$ cat src/rtl/tdm_pkg.sv
`default_nettype none
// ============================================================================
// Module      : tdm_pkg
// Description : Shared TDM framing constants and state encodings.
// Revision    : 1.0 - initial release
// ============================================================================
package tdm_pkg;
    localparam int NUM_SLOTS = 8;
    localparam int SLOT_W    = 3;

    localparam logic [0:0] HUNT = 1'b0;
    localparam logic [0:0] LOCK = 1'b1;
endpackage
`default_nettype wire

$ cat src/rtl/tdm_slot_ctr.sv
`default_nettype none
// ============================================================================
// Module      : tdm_slot_ctr
// Description : 3-bit TDM slot counter with enable, load-to-1 and clear.
// Revision    : 1.0 - initial release
// ============================================================================
module tdm_slot_ctr
    import tdm_pkg::*;
(
    input  logic              clk,
    input  logic              rst,
    input  logic              i_en,
    input  logic              i_load,
    input  logic              i_clr,
    output logic [SLOT_W-1:0] o_slot
);

    logic [SLOT_W-1:0] r_slot;

    // Clear wins over load; both only act on an enabled beat.
    always_ff @(posedge clk or posedge rst) begin
        if (rst) begin
            r_slot <= '0;
        end else if (i_en) begin
            if (i_clr) begin
                r_slot <= '0;
            end else if (i_load) begin
                r_slot <= SLOT_W'(1);
            end else begin
                r_slot <= r_slot + SLOT_W'(1);
            end
        end
    end

    assign o_slot = r_slot;

endmodule
`default_nettype wire

$ cat src/rtl/demux1x8_tdm.sv
`default_nettype none
// ============================================================================
// Module      : demux1x8_tdm
// Description : 1:8 TDM serial-to-parallel demux with frame lock and flywheel.
// Revision    : 1.0 - initial release
// ============================================================================
module demux1x8_tdm
    import tdm_pkg::*;
#(
    parameter int MISS_LIMIT = 1
) (
    input  logic                 clk,
    input  logic                 rst,
    input  logic                 din,
    input  logic                 din_valid,
    input  logic                 frame_sync,
    output logic [NUM_SLOTS-1:0] out,
    output logic                 out_valid,
    output logic                 locked,
    output logic                 sync_err
);

    localparam logic [1:0] c_MISS_LIMIT = 2'(MISS_LIMIT);

    logic [0:0]           r_state;
    logic [0:0]           w_state_nxt;
    logic [SLOT_W-1:0]    w_slot;
    logic [1:0]           r_miss;
    logic [NUM_SLOTS-2:0] r_shadow;
    logic [NUM_SLOTS-1:0] r_out;
    logic                 r_out_valid;
    logic                 r_sync_err;

    logic w_slot0;
    logic w_can_fly;
    logic w_ld;
    logic w_clr;
    logic w_inc;
    logic w_deliver;
    logic w_err;
    logic w_miss_clr;
    logic w_miss_inc;

    assign w_slot0   = (w_slot == '0);
    assign w_can_fly = (r_miss < c_MISS_LIMIT);

    always_ff @(posedge clk or posedge rst) begin
        if (rst) begin
            r_state <= HUNT;
        end else begin
            r_state <= w_state_nxt;
        end
    end

    always_comb begin
        w_state_nxt = r_state;
        if (din_valid) begin
            case (r_state)
                HUNT: begin
                    if (frame_sync) begin
                        w_state_nxt = LOCK;
                    end
                end
                default: begin
                    if (!frame_sync && w_slot0 && !w_can_fly) begin
                        w_state_nxt = HUNT;
                    end
                end
            endcase
        end
    end

    // Per-beat action decode; registered below so outputs have no input path.
    always_comb begin
        w_ld       = 1'b0;
        w_clr      = 1'b0;
        w_inc      = 1'b0;
        w_deliver  = 1'b0;
        w_err      = 1'b0;
        w_miss_clr = 1'b0;
        w_miss_inc = 1'b0;
        if (din_valid) begin
            case (r_state)
                HUNT: begin
                    if (frame_sync) begin
                        w_ld       = 1'b1;
                        w_miss_clr = 1'b1;
                    end
                end
                default: begin
                    if (frame_sync) begin
                        w_ld       = 1'b1;
                        w_err      = !w_slot0;
                        w_miss_clr = w_slot0;
                    end else if (!w_slot0) begin
                        w_inc      = 1'b1;
                        w_deliver  = (w_slot == SLOT_W'(NUM_SLOTS - 1));
                    end else begin
                        w_err = 1'b1;
                        if (w_can_fly) begin
                            w_ld       = 1'b1;
                            w_miss_inc = 1'b1;
                        end else begin
                            w_clr      = 1'b1;
                            w_miss_clr = 1'b1;
                        end
                    end
                end
            endcase
        end
    end

    tdm_slot_ctr u_slot_ctr (
        .clk    (clk),
        .rst    (rst),
        .i_en   (w_ld | w_clr | w_inc),
        .i_load (w_ld),
        .i_clr  (w_clr),
        .o_slot (w_slot)
    );

    always_ff @(posedge clk or posedge rst) begin
        if (rst) begin
            r_miss <= '0;
        end else if (w_miss_clr) begin
            r_miss <= '0;
        end else if (w_miss_inc) begin
            r_miss <= r_miss + 2'd1;
        end
    end

    // Slot 7 is never stored: it goes straight into the output word.
    always_ff @(posedge clk or posedge rst) begin
        if (rst) begin
            r_shadow <= '0;
        end else begin
            if (w_ld) begin
                r_shadow[0] <= din;
            end
            if (w_inc) begin
                for (int k = 0; k < NUM_SLOTS - 1; k++) begin
                    if (w_slot == SLOT_W'(k)) begin
                        r_shadow[k] <= din;
                    end
                end
            end
        end
    end

    always_ff @(posedge clk or posedge rst) begin
        if (rst) begin
            r_out       <= '0;
            r_out_valid <= 1'b0;
            r_sync_err  <= 1'b0;
        end else begin
            if (w_deliver) begin
                r_out <= {din, r_shadow};
            end
            r_out_valid <= w_deliver;
            r_sync_err  <= w_err;
        end
    end

    assign out       = r_out;
    assign out_valid = r_out_valid;
    assign sync_err  = r_sync_err;
    assign locked    = (r_state == LOCK);

endmodule
`default_nettype wire

$ cat config.mk
export PLATFORM = ihp-sg13g2
export DESIGN_NAME = demux1x8_tdm
export DESIGN_NICKNAME = d
export VERILOG_FILES = /design/src/rtl/tdm_pkg.sv /design/src/rtl/tdm_slot_ctr.sv /design/src/rtl/demux1x8_tdm.sv
export SDC_FILE = /design/constraint.sdc
export NUM_CORES = 1
export LEC_CHECK = 0
export BUFFER_PORTS_ARGS = -buffer_cell sg13g2_buf_2
export CAP_MARGIN = 20
export CORE_MARGIN = 25
export CORE_UTILIZATION = 35
export CTS_BUF_LIST = sg13g2_buf_4 sg13g2_buf_8
export CTS_CLUSTER_SIZE = 5
export DETAILED_ROUTE_END_ITERATION = 8
export PLACE_DENSITY_LB_ADDON = 0.1
export SKIP_LAST_GASP = 1
export SYNTH_ARGS = -nofsm -noshare
export SYNTH_HDL_FRONTEND = slang
export SYNTH_SLANG_ARGS = --single-unit
$ cat constraint.sdc
create_clock -name clk -period 0.96 [get_ports clk]
set_clock_uncertainty 0.05 [all_clocks]
set_input_delay 0.048 -clock clk [delete_from_list [all_inputs] [get_ports clk]]
set_output_delay 0.048 -clock clk [all_outputs]
set_load 0.03 [all_outputs]
$ cat ihp-sg13g2_excerpts/config.mk
# Some lines of ihp-sg13g2/config.mk
# A value set with ?= is a default, which the design's own settings replace.
export DONT_USE_CELLS += \
sg13g2_lgcp_1 \
sg13g2_sighold \
sg13g2_slgcp_1 \
sg13g2_dfrbp_2
export IO_PLACER_V ?= Metal2
export IO_PLACER_H ?= Metal3
export MIN_ROUTING_LAYER    ?= Metal2
export MAX_ROUTING_LAYER    ?= Metal5
$ cat ihp-sg13g2_excerpts/tech.lef
# Some lines of ihp-sg13g2/lef/sg13g2_tech.lef
LAYER Metal2
  TYPE ROUTING ;
  DIRECTION VERTICAL ;
  PITCH 0.48 ;
  WIDTH 0.20 ;
END Metal2
LAYER Metal3
  TYPE ROUTING ;
  DIRECTION HORIZONTAL ;
  PITCH 0.42 ;
  WIDTH 0.20 ;
END Metal3
LAYER Metal4
  TYPE ROUTING ;
  DIRECTION VERTICAL ;
  PITCH 0.48 ;
  WIDTH 0.20 ;
END Metal4
LAYER Metal5
  TYPE ROUTING ;
  DIRECTION HORIZONTAL ;
  PITCH 0.42 ;
  WIDTH 0.20 ;
END Metal5
# Some lines of ihp-sg13g2/lef/sg13g2_stdcell.lef
SITE CoreSite
  CLASS CORE ;
  SIZE 0.48 BY 3.78 ;
END CoreSite
$ cat ihp-sg13g2_excerpts/setRC.tcl
# Some lines of ihp-sg13g2/setRC.tcl
# kohm/um and pF/um, for estimates until the routed wires are extracted.
set_layer_rc -layer Metal2 -resistance 2.53519E-03 -capacitance 1.69121E-04
set_layer_rc -layer Metal3 -resistance 1.54329E-03 -capacitance 1.82832E-04
set_layer_rc -layer Metal4 -resistance 6.31424E-04 -capacitance 1.66454E-04
set_layer_rc -layer Metal5 -resistance 6.84051E-04 -capacitance 8.57431E-05
set_wire_rc -signal -resistance 2.07259E-03 -capacitance 1.73072E-04
set_wire_rc -clock -resistance 2.48603E-03 -capacitance 1.44812E-04
$ cat ihp-sg13g2_excerpts/cells.lib
/* An excerpt, not the whole library; the values are those that the flow read. It holds, for a
   selection of cell families, the type with the most instances after synthesis (run 1). It also
   covers part of the worst setup path after synthesis (run 1). Some of that path's arcs have their
   delay table, with only the index points near the path's slews and loads. Of an arc's conditions,
   only those that set its delay on the path are kept. Everything else is left out. */
/* ihp-sg13g2/lib/sg13g2_stdcell_typ_1p20V_25C.lib */
library (sg13g2_stdcell_typ_1p20V_25C) {
  delay_model : table_lookup;
  capacitive_load_unit (1,pf);
  leakage_power_unit : "1pW";
  time_unit : "1ns";
  voltage_unit : "1V";
  nom_temperature : 25;
  nom_voltage : 1.2;
  operating_conditions (sg13g2_stdcell_typ_1p20V_25C) {
    process : 1;
    temperature : 25;
    voltage : 1.2;
  }
  lu_table_template (TIMING_DELAY_7x7ds1) {
    variable_1 : input_net_transition;
    variable_2 : total_output_net_capacitance;
  }
  cell (sg13g2_dfrbpq_1) {
    area : 48.9888;
    cell_leakage_power : 510.516;
    pin (Q) {
      direction : "output";
      function : "IQ";
      max_capacitance : 0.3;
    }
    pin (CLK) {
      direction : "input";
      capacitance : 0.00276968;
    }
    pin (D) {
      direction : "input";
      capacitance : 0.00141962;
    }
    pin (RESET_B) {
      direction : "input";
      capacitance : 0.00508666;
    }
    ff (IQ,IQN) {
      clear : "RESET_B'";
      clocked_on : "CLK";
      next_state : "D";
    }
  }
  cell (sg13g2_mux2_1) {
    area : 18.144;
    cell_leakage_power : 246.339;
    pin (X) {
      direction : "output";
      function : "(!S*A0)+(S*A1)";
      max_capacitance : 0.3;
      timing () {
        related_pin : "S";
        timing_sense : negative_unate;
        timing_type : combinational;
        when : "(A0 * !A1)";
        cell_fall (TIMING_DELAY_7x7ds1) {
          index_1 ("0.0186, 0.0966");
          index_2 ("0.001, 0.0234, 0.039");
          values ( \
            "0.138607, 0.204684, 0.240811", \
            "0.171992, 0.237997, 0.274246" \
          );
        }
      }
    }
    pin (A0) {
      direction : "input";
      capacitance : 0.00278055;
    }
    pin (A1) {
      direction : "input";
      capacitance : 0.00288461;
    }
    pin (S) {
      direction : "input";
      capacitance : 0.00505031;
    }
  }
  cell (sg13g2_nand2_1) {
    area : 7.2576;
    cell_leakage_power : 81.2456;
    pin (Y) {
      direction : "output";
      function : "!(A*B)";
      max_capacitance : 0.3;
    }
    pin (A) {
      direction : "input";
      capacitance : 0.00288593;
    }
    pin (B) {
      direction : "input";
      capacitance : 0.00297812;
    }
  }
  cell (sg13g2_nand3b_1) {
    area : 12.7008;
    pin (Y) {
      direction : "output";
      function : "!(!A_N*B*C)";
      max_capacitance : 0.3;
      timing () {
        related_pin : "C";
        timing_sense : negative_unate;
        timing_type : combinational;
        cell_fall (TIMING_DELAY_7x7ds1) {
          index_1 ("0.174, 0.3294, 0.6408");
          index_2 ("0.001, 0.0234");
          values ( \
            "0.10193, 0.253028", \
            "0.125252, 0.297875", \
            "0.156048, 0.372453" \
          );
        }
      }
    }
    pin (A_N) {
      direction : "input";
      capacitance : 0.00222256;
    }
    pin (B) {
      direction : "input";
      capacitance : 0.00297309;
    }
    pin (C) {
      direction : "input";
      capacitance : 0.00298984;
    }
  }
  cell (sg13g2_nor2_2) {
    area : 10.8864;
    pin (Y) {
      direction : "output";
      function : "!(A+B)";
      max_capacitance : 0.3;
      timing () {
        related_pin : "B";
        timing_sense : negative_unate;
        timing_type : combinational;
        cell_rise (TIMING_DELAY_7x7ds1) {
          index_1 ("0.0186, 0.0966");
          index_2 ("0.001, 0.0234");
          values ( \
            "0.0310609, 0.0993172", \
            "0.0515849, 0.133242" \
          );
        }
      }
    }
    pin (A) {
      direction : "input";
      capacitance : 0.00580332;
    }
    pin (B) {
      direction : "input";
      capacitance : 0.00560432;
    }
  }
  cell (sg13g2_o21ai_1) {
    area : 9.072;
    cell_leakage_power : 126.64;
    pin (Y) {
      direction : "output";
      function : "!((A1+A2)*B1)";
      max_capacitance : 0.3;
    }
    pin (A1) {
      direction : "input";
      capacitance : 0.00337155;
    }
    pin (A2) {
      direction : "input";
      capacitance : 0.0033406;
    }
    pin (B1) {
      direction : "input";
      capacitance : 0.00320963;
    }
  }
  cell (sg13g2_or2_2) {
    area : 10.8864;
    pin (X) {
      direction : "output";
      function : "(A+B)";
      max_capacitance : 0.6;
      timing () {
        related_pin : "B";
        timing_sense : positive_unate;
        timing_type : combinational;
        cell_fall (TIMING_DELAY_7x7ds1) {
          index_1 ("0.0186, 0.0966, 0.174");
          index_2 ("0.001, 0.0468");
          values ( \
            "0.114227, 0.192783", \
            "0.148559, 0.22736", \
            "0.176515, 0.256731" \
          );
        }
      }
    }
    pin (A) {
      direction : "input";
      capacitance : 0.00245609;
    }
    pin (B) {
      direction : "input";
      capacitance : 0.00228363;
    }
  }
}
Yosys cells after proc, flatten, opt, wreduce, memory -nomap -nowiden
Index checks and enable logic that the tools add are counted.
{"block": "word_totals", "ff_bits": 23, "inputBits": 5, "out_inout_bits": 11, "wordCells": 76}
{"block": "op_classes", "addsub": 2, "n_lt_le_gt_ge": 1, "n_eq_ne": 7, "muxes": 38, "bitwise_logic": 2, "n_reduce_logical": 13}
{"operator": "$mux W1", "n": 34}
{"operator": "$eq A3 B3 Y1 const B", "n": 4}
{"operator": "$reduce_and A2 Y1", "n": 6}
{"operator": "$eq A3 B2 Y1 const B", "n": 2}
{"operator": "$mux W3", "n": 2}
{"operator": "$mux W2", "n": 2}
{"operator": "$add A3 B1 Y3 const B", "n": 1}
{"operator": "$eq A3 B1 Y1 const B", "n": 1}
{"operator": "$logic_not A1 Y1", "n": 3}
{"operator": "$logic_not A3 Y1", "n": 1}
{"operator": "$add A2 B1 Y2 const B", "n": 1}
{"operator": "$logic_and A1 B1 Y1", "n": 2}
{"operator": "$lt A2 B1 Y1 const B", "n": 1}
{"operator": "$or A1 B1 Y1", "n": 2}
{"operator": "$reduce_bool A2 Y1", "n": 1}

Logic depth before layout (Yosys ltp)
Gate-level depths: netlist (run 1).
{"block": "depth", "depth_word": 9, "mapped_depth": 6, "ltp_nobuf": 4}

Cells and area by module
From an unflattened synthesis (run 1), not the netlist that was laid out.
{"block": "hier_totals", "cells_unflattened": 91, "hier_area_um2": 1897.8}
{"module": "demux1x8_tdm", "n_inst": 1, "cells_each": 73, "area_per_inst_um2": 1607.5, "seq_area_each_um2": 979.8}
{"module": "tdm_slot_ctr", "n_inst": 1, "cells_each": 18, "area_per_inst_um2": 290.3, "seq_area_each_um2": 147.0}

Worst setup path before layout (run 1)
OpenSTA, ideal clock, no wires.
{"block": "synth_timing", "kind": "register to register", "start": "register r_state (netlist: locked)", "end": "register r_out[0] (netlist: out[0])", "setup_ns": 0.122, "arrival_ns": 1.001, "required_ns": 0.788, "path_slack_ns": -0.213, "path_stages_with_launch": 6, "n_path_buf": 1, "period_less_slack_ns": 1.173, "cell_sequence": "dfrbpq_1 -> nand3b_1 -> or2_2 -> nor2_2 -> buf_8 -> mux2_1"}
{"block": "synth_via", "elab_chain_len": 2}
{"item": "from (decl)", "line": "demux1x8_tdm.sv:25", "text": "logic [0:0] r_state;"}
{"item": "from (signal assigned)", "line": "demux1x8_tdm.sv:51", "text": "r_state <= w_state_nxt;"}
{"item": "$mux W1", "line": "demux1x8_tdm.sv:83", "text": "case (r_state)"}
{"item": "$mux W1", "line": "demux1x8_tdm.sv:82", "text": "if (din_valid) begin"}
{"item": "via w_deliver", "line": "demux1x8_tdm.sv:39", "text": "logic w_deliver;"}
{"item": "to (signal assigned)", "line": "demux1x8_tdm.sv:157", "text": "r_out <= {din, r_shadow};"}
{"item": "to (decl)", "line": "demux1x8_tdm.sv:30", "text": "logic [NUM_SLOTS-1:0] r_out;"}
The timed path passes the listed nets, and every way through them passes these cells.
A chain may end at the register's enable or synchronous reset.

Worst setup path in the final report (run 1)
{"block": "layout_timing", "start": "register r_state (netlist: locked)", "end": "register r_out[7] (netlist: out[7])"}
{"block": "layout_via", "elab_chain_len": 2}
{"item": "$mux W1", "line": "demux1x8_tdm.sv:83"}
{"item": "$mux W1", "line": "demux1x8_tdm.sv:82"}
Every way passes these cells.

The excerpt's cells in the synthesized netlist (run 1)
{"lib_cell": "dfrbpq_1", "n": 23, "total_area_um2": 1126.7}
{"lib_cell": "mux2_1", "n": 15, "total_area_um2": 272.2}
{"lib_cell": "nand2_1", "n": 8, "total_area_um2": 58.1}
{"lib_cell": "o21ai_1", "n": 6, "total_area_um2": 54.4}
{"lib_cell": "nand3b_1", "n": 2, "total_area_um2": 25.4}
{"lib_cell": "nor2_2", "n": 1, "total_area_um2": 10.9}
{"lib_cell": "or2_2", "n": 1, "total_area_um2": 10.9}
{"lib_cell": "other types (14)", "n": 33, "total_area_um2": 332.0}
{"lib_cell": "all cells", "n": 89, "total_area_um2": 1890.6}

Slew, load and delay along the worst setup path after synthesis (run 1)
OpenSTA, ideal clock, no wires.
{"block": "synth_launch", "kind": "register to register", "launch_clock_arrival_ns": 0.0000}
{"lib_cell": "dfrbpq_1", "arc": "CLK -> Q", "edge_in_out": "rise -> rise", "input_slew_ns": 0.0000, "fanout": 9, "load_pF": 0.0545, "arc_delay_ns": 0.2990}
{"lib_cell": "nand3b_1", "arc": "C -> Y", "edge_in_out": "rise -> fall", "input_slew_ns": 0.2278, "fanout": 5, "load_pF": 0.0143, "arc_delay_ns": 0.2039}
{"lib_cell": "or2_2", "arc": "B -> X", "edge_in_out": "fall -> fall", "input_slew_ns": 0.1565, "fanout": 4, "load_pF": 0.0142, "arc_delay_ns": 0.1932}
{"lib_cell": "nor2_2", "arc": "B -> Y", "edge_in_out": "fall -> rise", "input_slew_ns": 0.0524, "fanout": 1, "load_pF": 0.0087, "arc_delay_ns": 0.0655}
{"lib_cell": "buf_8", "arc": "A -> X", "edge_in_out": "rise -> rise", "input_slew_ns": 0.0592, "fanout": 9, "load_pF": 0.0422, "arc_delay_ns": 0.0918}
{"lib_cell": "mux2_1", "arc": "S -> X", "edge_in_out": "rise -> fall", "input_slew_ns": 0.0359, "fanout": 1, "load_pF": 0.0014, "arc_delay_ns": 0.1473}
{"block": "synth_capture", "arrival_ns": 1.0007, "required_ns": 0.7876, "path_slack_ns": -0.2131}

==> run_results.csv, run 1 <==
group,metric,value,unit
die,core-area,0.00524,mm²
setup_path,crit_type,"flip-flop to flip-flop",
timing,hold_viol_final,0,
placement,portBuffers,15,
timing,rsz0062_at_grt,"yes",
layout,n_antenna_cell,0,
die,design.die.area,0.0153,mm²
synthesis,synth_ff_type,"dfrbpq_1",
die,taps,0,
global_route,grtUsageTotal,2.91,%
layout,nets,130,
pwr,p_leak,198,nW
synthesis,synth_seq_cells,23,
clocking,cts_tree,"built",
synthesis,synth_area_leader_cell,"dfrbpq_1",
setup_path,startpoint_type,"flip-flop",
timing,worstMarginPinSlew,0.175,ns
setup_path,crit_arrival,0.98,ns
run_status,status,"complete, but fails checks",
synthesis,yosys-top-cells-area,"dfrbpq_1 60%, mux2_1 14%, buf_8 3.7%",
placement,routabilityCongestion,0.446,
clocking,clk_latency,0.19,ns
clocking,htree_levels,2,
route,drcViolationCount,0,
timing,slew_violations,0,
setup_path,crit_buf_inv,1,
synthesis,ys_types,21,
pwr,combPwrFrac,23.9,%
placement,placed_area,0.00208,mm²
pwr,power_density,1360,mW/mm²
clocking,cts.clk_slew.worst_paths,0.05,ns
timing,fin_tns_setup,-0.00829,ns
setup_path,crit_family,"simple AND/OR/NAND/NOR gates",
synthesis,synth_comb_area_leader,"simple AND/OR/NAND/NOR gates",
die,die_h,123,µm
route,metal3_length,1330,µm
placement,dp_hpwl,2210,µm
global_route,grt_antenna_before_repair,0,
route,postRouteAntennaNets,0,
synthesis,synth-simple-area-share,14.9,%
route,metal4_length,31,µm
clocking,clockBufferDepth,2,
pwr,seq_power_share,62.4,%
route,route.detailed.vias_per_inst,5.72,
synthesis,netlist_instances,89,
synthesis,synth_mux_area_share,14.4,%
layout,drive_gt1_share,22.2,%
setup_path,critical_path_required,0.98,ns
layout,stdcell_area,0.00222,mm²
clocking,clkSinkCount,23,
route,vias,721,
timing,setup_slack,-0.00480,ns
die,start_util,36.1,%
layout,layout_commonest_cell,"dfrbpq_1",
hold_path,min_path_type,"input pin to flip-flop",
synthesis,syn-num-nets,94,
synthesis,ys_warn_count,1,
run_status,violations,"negative setup slack",
placement,dp_slack,0.000132,ns
layout,mostFrequentLayoutCells,"21 x dfrbpq_1, 16 x buf_2, 15 x mux2_1, 15 x buf_1",
pwr,p_int,2.29,mW
timing,min_period,0.965,ns
timing,holdWs,0.0596,ns
pwr,swShare,24.1,%
route,dr.pass1.iters,4,
timing,slew-limit-headroom,93.0,%
pwr,power_frac_clock,13.7,%
setup_path,worstPathMaxFanout,7,
timing,finalSetupViolations,2,
timing,fmax,1.04,GHz
clocking,cts_buffers,5,
synthesis,synth_xor_area_share,0.768,%
synthesis,yosysSeqAreaShare,59.6,%
synthesis,synth_compound_area_share,4.80,%
clocking,cts-root-buf,"buf_4",
die,std_cell_rows,19,
route,avgRoutedWirePerCell,23.3,µm
job,drv_cap,0,
die,io_pins,16,
synthesis,synth_top_area_share,59.6,%
pwr,peakVddDrop,14.9,mV
route,drt_iter0_markers,36,
global_route,grt_pass1_vias,799,
route,wl_metal2,1580,µm
setup_path,worstSetupEndpointType,"flip-flop",
global_route,grt_max_degree,9,
global_route,grt_pass1_wl,4930,µm
setup_path,crit_path_max_incr_delay,0.19,ns
global_route,gr-total-overflow,0,
synthesis,synth_area,0.00189,mm²
timing,drv_fanout,0,
layout,synthToLayoutAreaGrowth,17.3,%
layout,fill_cells,326,
setup_path,path_cells,"nand3b_1, or2_2, nor2_2, buf_8, mux2_1",
synthesis,syn_avg_cell_area,21.2,µm²
pwr,power.switching,0.726,mW
route,routed_wl,2940,µm
timing,final.period_utilization,101,%
die,fp.dieW,123,µm
setup_path,cp_slowest_cell,"dfrbpq_2",
cell usage after synthesis (2+ instances only):
cell type / instances
a21oi_1: 4
buf_8: 3
dfrbpq_1: 23
inv_1: 5
mux2_1: 15
nand2_1: 8
nand3_1: 3
nand3b_1: 2
nor2_1: 4
nor3_1: 5
o21ai_1: 6
or2_1: 2
through the flow:
stage	util, %	power [mW]	cells
detailed placement	39.8	2.61	116
floorplan	-	2.40	89
global route	42.3	3.18	126
CTS	42.0	3.03	125
global placement	39.8	2.60	116
finish	42.3	3.02	126
registers in the layout (all words and copies together), names as in the netlist:
name,count
r_miss,2
out,8
u_slot_ctr.o_slot,3
out_valid,1
sync_err,1
locked,1
r_shadow,7
power by group through the flow:
stage	Sequential, mW	Combinational, mW	Clock [mW]
3_3_place_gp	1.90	0.701	0
3_5_place_dp	1.90	0.702	0
2_1_floorplan	2.02	0.385	0
6_report	1.88	0.721	0.414
4_1_cts	1.89	0.717	0.425
5_1_grt	1.92	0.801	0.458
timing repair:
action / 4_1_cts / 5_1_grt
hold buffers: 1 / 0
endpoints found under the setup margin: 3 / 17
gates cloned: 0 / 0
setup buffers: 0 / 1
hold endpoints to repair: 1 / 0
gates resized for setup: 1 / 2
pin swaps: 0 / 1
layer usage:
metal | part of all wire (%) | track usage (%) | vias up
Metal3 | 45 | 4.73 | 7
Metal1 | - | - | 397
Metal2 | 54 | 7.20 | 317
Metal5 | 0 | 0 | -
Metal4 | 1.1 | 0 | 0
final cells by class:
type	count	area [µm²]	share of cell area, %
Sequential cell	23	1130	51.0
Clock buffer	5	72.6	3.27
Inverter	5	27.2	1.23
Multi-Input combinational cell	57	677	30.5
Timing Repair Buffer	33	294	13.3
Clock inverter	3	16.3	0.736
path summary, 6_finish.rpt:
kind | slack, ns | to | start | cells after the start
max | -0.005 | out[7] | locked | 5
min | 0.06 | r_shadow[3] | din | 2
max reg2reg | -0.005 | out[7] | locked | 5
min reg2reg | 0.23 | r_miss[1] | r_miss[1] | 1
max in group asynchronous | 0.50 | out[0] | rst | 3
min in group asynchronous | 0.13 | out[7] | rst | 2
logic make-up after synthesis:
family,after synthesis
xor gates and xnor gates,1
AOI/OAI and AO/OA,10
muxes,15
buffers and inverters,9
DFF,23
and+or+nand+nor,31
No activity file was read; power rests on OpenSTA's default activity.
==> run 2: changes to the inputs <==
Settings changed: CELL_PAD_IN_SITES_DETAIL_PLACEMENT from default to 1, CELL_PAD_IN_SITES_GLOBAL_PLACEMENT from default to 2.
==> run 2 against run 1 <==
Compared with the run above: the flow now finishes without violations; core utilization is 0.35 points lower; final area is 0.82% lower; critical path depth stayed put; die area stayed put; critical endpoint is now out[0]; largest cell class unchanged; sequential power hardly changed; register-to-register slack better by 0.02 ns.
==> run_results.csv, run 2 (synthesis gave the netlist of run 1 again) <==
group,metric,value,unit
placement,dp_hpwl,2450,µm
clocking,htree_levels,2,
setup_path,crit_arrival,0.97,ns
timing,min_period,0.947,ns
setup_path,crit_path_max_incr_delay,0.19,ns
pwr,total_power,3.01,mW
die,std_cell_rows,19,
layout,n_antenna_cell,0,
placement,routabilityCongestion,0.450,
setup_path,critical_path_required,0.98,ns
die,die_h,123,µm
layout,fill_cells,364,
layout,layout_commonest_cell,"dfrbpq_1",
hold_path,min_path_type,"input pin to flip-flop",
layout,synthToLayoutAreaGrowth,16.3,%
global_route,gr-total-overflow,0,
clocking,cts-root-buf,"buf_4",
pwr,peakVddDrop,8.96,mV
die,io_pins,16,
layout,drive_gt1_share,20.5,%
route,avgRoutedWirePerCell,24.1,µm
timing,fmax,1.06,GHz
route,dr.pass1.iters,4,
global_route,grtUsageTotal,2.95,%
run_status,status,"finished clean",
setup_path,worstSetupEndpointType,"flip-flop",
layout,mostFrequentLayoutCells,"21 x dfrbpq_1, 18 x buf_1, 15 x mux2_1, 15 x buf_2",
timing,fin_tns_setup,0,ns
route,route.detailed.vias_per_inst,5.87,
route,vias,745,
setup_path,startpoint_type,"flip-flop",
layout,nets,131,
setup_path,path_cells,"nand3b_1, or2_2, nor2_2, buf_8, mux2_1",
timing,hold_viol_final,0,
global_route,grt_pass1_wl,4980,µm
die,core-area,0.00524,mm²
setup_path,cp_slowest_cell,"dfrbpq_2",
global_route,grt_max_degree,9,
route,routed_wl,3060,µm
setup_path,crit_family,"simple AND/OR/NAND/NOR gates",
route,postRouteAntennaNets,0,
die,start_util,36.1,%
layout,largest_reg_flops,8,
setup_path,crit_type,"flip-flop to flip-flop",
placement,portBuffers,15,
timing,rsz0062_at_grt,"yes",
route,drcViolationCount,0,
timing,drv_fanout,0,
job,drv_cap,0,
placement,dp_slack,0.00729,ns
die,design.die.area,0.0153,mm²
clocking,cts_buffers,5,
clocking,clkSinkCount,23,
pwr,p_leak,189,nW
setup_path,worstPathMaxFanout,8,
route,drt_iter0_markers,32,
timing,setup_slack,0.0134,ns
setup_path,crit_buf_inv,1,
clocking,clk_latency,0.19,ns
timing,final.period_utilization,98.6,%
timing,slew_violations,0,
timing,slew-limit-headroom,91.7,%
clocking,postCtsHoldBufs,0,
timing,worstMarginPinSlew,0.207,ns
clocking,cts.clk_slew.worst_paths,0.05,ns
die,fp.dieW,123,µm
timing,holdWs,0.0570,ns
pwr,power_density,1370,mW/mm²
clocking,cts_tree,"built",
timing,finalSetupViolations,0,
clocking,clockBufferDepth,2,
setup_path,r2r_slack,0.01,ns
global_route,grt_pass1_vias,776,
die,taps,0,
global_route,grt_antenna_before_repair,0,
-- run 2: worst paths after layout --
| path | startpoint | endpoint | cells past startpoint |
|---|---|---|---|
| max | locked | out[0] | 5 |
| min | din | r_shadow[3] | 2 |
| max reg2reg | locked | out[0] | 5 |
| min reg2reg | r_miss[1] | r_miss[1] | 1 |
| max in group asynchronous | rst | out[7] | 3 |
| min in group asynchronous | rst | sync_err | 2 |
-- run 2: area by class of cell --
class	count	area (µm²)	share of cell area, %
clock buffers	5	72.6	3.30
clock inverters	3	16.3	0.743
inverters	5	27.2	1.24
multi-input cells	57	662	30.1
flip-flops and latches	23	1130	51.4
repair buffers	34	290	13.2
-- run 2: what timing repair did --
item,CTS,global route
endpoints found under the hold margin,0,0
setup buffers,1,1
setup endpoints to repair,4,15
resized for setup,0,2
-- run 2: layer usage --
| metal | global-route usage (%) | vias up | routed length (µm) |
|---|---|---|---|
| Metal5 | 0 | - | 0 |
| Metal4 | 0 | 0 | 48 |
| Metal3 | 4.66 | 13 | 1360 |
| Metal2 | 7.44 | 330 | 1660 |
| Metal1 | - | 402 | - |
-- run 2: metrics by stage --
| stage | util (%) | instance area, µm² | cells |
|---|---|---|---|
| after floorplan | - | 1890 | 89 |
| after global placement | 39.9 | 2090 | 117 |
| after detailed placement | 39.9 | 2090 | 117 |
| after CTS | 41.7 | 2190 | 126 |
| after global routing | 42.0 | 2200 | 127 |
| final | 42.0 | 2200 | 127 |
-- run 2: report_power, final --
group	total, mW	internal [mW]	switching [mW]
Combinational	0.719	0.334	0.386
Sequential	1.87	1.75	0.121
Clock	0.412	0.202	0.211
==> run 3: changes to the inputs <==
Settings changed: ABC_AREA from default to 1, CORE_UTILIZATION 35 to 34.
==> run 3 against run 2 <==
Compared with the run above: global-route usage increased by 0.34 points; via count increased by 18%; sequential share of layout area decreased by 2.2 points; final area increased by 4.5%; maximum frequency increased by 5.0%; clock-buffer cell count unchanged; final cell count increased by 29%; register-to-register slack improved by 0.05 ns; first-iteration DRC count decreased by 44%; worst hold slack got worse by 0.0030 ns; combinational power decreased by 0.7%; core utilization increased by 1.0 points.
==> run_results.csv, run 3 <==
group,metric,value,unit
run_status,status,"finished clean",
setup_path,cp_slowest_cell,"dfrbpq_1",
clocking,cts.clk_slew.worst_paths,0.05,ns
clocking,htree_levels,2,
synthesis,synth_top_area_share,58.6,%
route,drcViolationCount,0,
synthesis,ys_warn_count,1,
timing,setup_slack,0.0588,ns
placement,dp_hpwl,2750,µm
layout,largest_reg_flops,8,
die,core-area,0.00534,mm²
timing,min_period,0.901,ns
synthesis,synth_area,0.00192,mm²
setup_path,crit_type,"flip-flop to flip-flop",
synthesis,synth_ff_type,"dfrbpq_1",
timing,worstMarginPinSlew,0.243,ns
route,metal3_length,1570,µm
die,start_util,36.0,%
synthesis,yosysSeqAreaShare,58.6,%
setup_path,critPathMostFrequentCell,"nor2_1",
setup_path,critical_path_required,0.98,ns
timing,slew-limit-headroom,90.3,%
synthesis,yosys-top-cells-count,"35 x nand2_1, 23 x dfrbpq_1, 21 x inv_1",
layout,fill_cells,400,
global_route,grt_util_metal2,7.75,%
die,taps,0,
clocking,cts-root-buf,"buf_4",
global_route,busiest_layer,"Metal2",
global_route,grt_max_degree,9,
clocking,clk_latency,0.19,ns
synthesis,syn-num-nets,130,
setup_path,crit_arrival,0.92,ns
synthesis,syn_avg_cell_area,15.4,µm²
hold_path,min_path_type,"input pin to flip-flop",
route,vias,881,
clocking,cts_tree,"built",
setup_path,crit_path_max_incr_delay,0.21,ns
placement,routabilityCongestion,0.477,
timing,finalSetupViolations,0,
die,fp.dieW,125,µm
setup_path,worstSetupEndpointType,"flip-flop",
timing,drv_fanout,0,
route,route.detailed.vias_per_inst,5.37,
global_route,use_metal4,0,%
timing,hold_viol_final,0,
global_route,metal3_usage,5.63,%
setup_path,startpoint_type,"flip-flop",
route,routed_wl,3500,µm
setup_path,worstPathMaxFanout,5,
setup_path,path_cells,"nor3_1, buf_2, nand2_2, nor2_1, nor2_1, nor2_1",
synthesis,yosys-top-cells-area,"dfrbpq_1 59%, nand2_1 13%, o21ai_1 7.1%",
route,postRouteAntennaNets,0,
global_route,grt_pass1_vias,958,
layout,mostFrequentLayoutCells,"33 x nand2_1, 24 x inv_1, 21 x dfrbpq_1",
clocking,cts_buffers,5,
timing,rsz0062_at_grt,"yes",
timing,slew_violations,0,
synthesis,ys_types,15,
setup_path,r2r_slack,0.06,ns
synthesis,synth_seq_cells,23,
timing,final.period_utilization,93.9,%
route,avgRoutedWirePerCell,21.3,µm
pwr,p_leak,181,nW
global_route,gr-total-overflow,0,
die,design.die.area,0.0157,mm²
route,metal4_length,0,µm
clocking,clkSinkCount,23,
layout,drive_gt1_share,20.7,%
layout,layout_commonest_cell,"nand2_1",
global_route,grt_antenna_before_repair,0,
layout,synthToLayoutAreaGrowth,19.5,%
die,std_cell_rows,19,
layout,nets,168,
route,drt_iter0_markers,18,
route,wl_metal2,1930,µm
global_route,grt_pass1_wl,5590,µm
layout,n_antenna_cell,0,
synthesis,yosysMostFrequentCell,"nand2_1",
clocking,clockBufferDepth,2,
global_route,grtUsageTotal,3.29,%
synthesis,netlist_instances,125,
placement,portBuffers,15,
layout,fin_util,43.0,%
placement,dp_slack,0.0466,ns
timing,fmax,1.11,GHz
route,dr.pass1.iters,4,
die,die_h,125,µm
pwr,peakVddDrop,5.35,mV
timing,holdWs,0.0540,ns
job,drv_cap,0,
die,io_pins,16,
synthesis,synth_area_leader_cell,"dfrbpq_1",
pwr,power_density,1290,mW/mm²
run 3: logic make-up (layout without fill, tap and decap cells):
| family | count (synthesis) | in the layout | synth area share [%] |
|---|---|---|---|
| AND/OR/NAND/NOR | 60 | 60 | 25.0 |
| flip-flops | 23 | 23 | 58.6 |
| buffers and inverters | 23 | 62 | 7.08 |
| AO/OA/AOI/OAI | 18 | 18 | 8.50 |
| XOR/XNOR | 1 | 1 | 0.755 |
run 3: what timing repair did:
item	in CTS	in global routing
gates resized for setup	0	9
hold buffers	1	0
setup buffers	0	3
setup endpoints to repair	0	17
endpoints found under the hold margin	2	0
run 3: routing by layer:
layer / up-vias / share of wire (%)
Metal1: 490 / -
Metal2: 391 / 55
Metal3: 0 / 45
Metal4: 0 / 0
Metal5: - / 0
run 3: layout make-up:
| class | count | area (µm²) | area share, % |
|---|---|---|---|
| timing repair buffer | 32 | 281 | 12.2 |
| inverter | 22 | 122 | 5.29 |
| clock inverter | 3 | 16.3 | 0.711 |
| sequential | 23 | 1130 | 49.2 |
| multi-input combinational | 79 | 675 | 29.4 |
| clock buffer | 5 | 72.6 | 3.16 |
run 3: through the flow:
stage / total power, mW / setup TNS (ns) / cell area [µm²] / instances
after global placement: 2.52 / 0 / 2140 / 152
after floorplan: 2.27 / 0 / 1920 / 125
final: 2.95 / 0 / 2300 / 164
after global routing: 3.14 / -0.0115 / 2300 / 164
after CTS: 2.96 / 0 / 2250 / 161
after detailed placement: 2.54 / 0 / 2140 / 152
run 3: worst paths after layout:
path                                      start                   end  cells after the start
max                        u_slot_ctr.o_slot[1]             r_miss[0]                      6
min                                   din_valid                locked                      4
max reg2reg                u_slot_ctr.o_slot[1]             r_miss[0]                      6
min reg2reg                           r_miss[1]             r_miss[1]                      2
max in group asynchronous                   rst                out[0]                      3
min in group asynchronous                   rst  u_slot_ctr.o_slot[0]                      2
run 3: power breakdown:
group          total (mW)  internal [mW]  switching [mW]
registers            1.82           1.70           0.118
clock network       0.416          0.202           0.214
logic               0.714          0.266           0.448
total                2.95           2.17           0.781
run 3: critical path: cells and delay by family, from the launching register on:
kind | cells | cell delay (ns)
buffers and inverters | 1 | 0.13
DFF | 1 | 0.21
and+or+nand+nor | 5 | 0.38
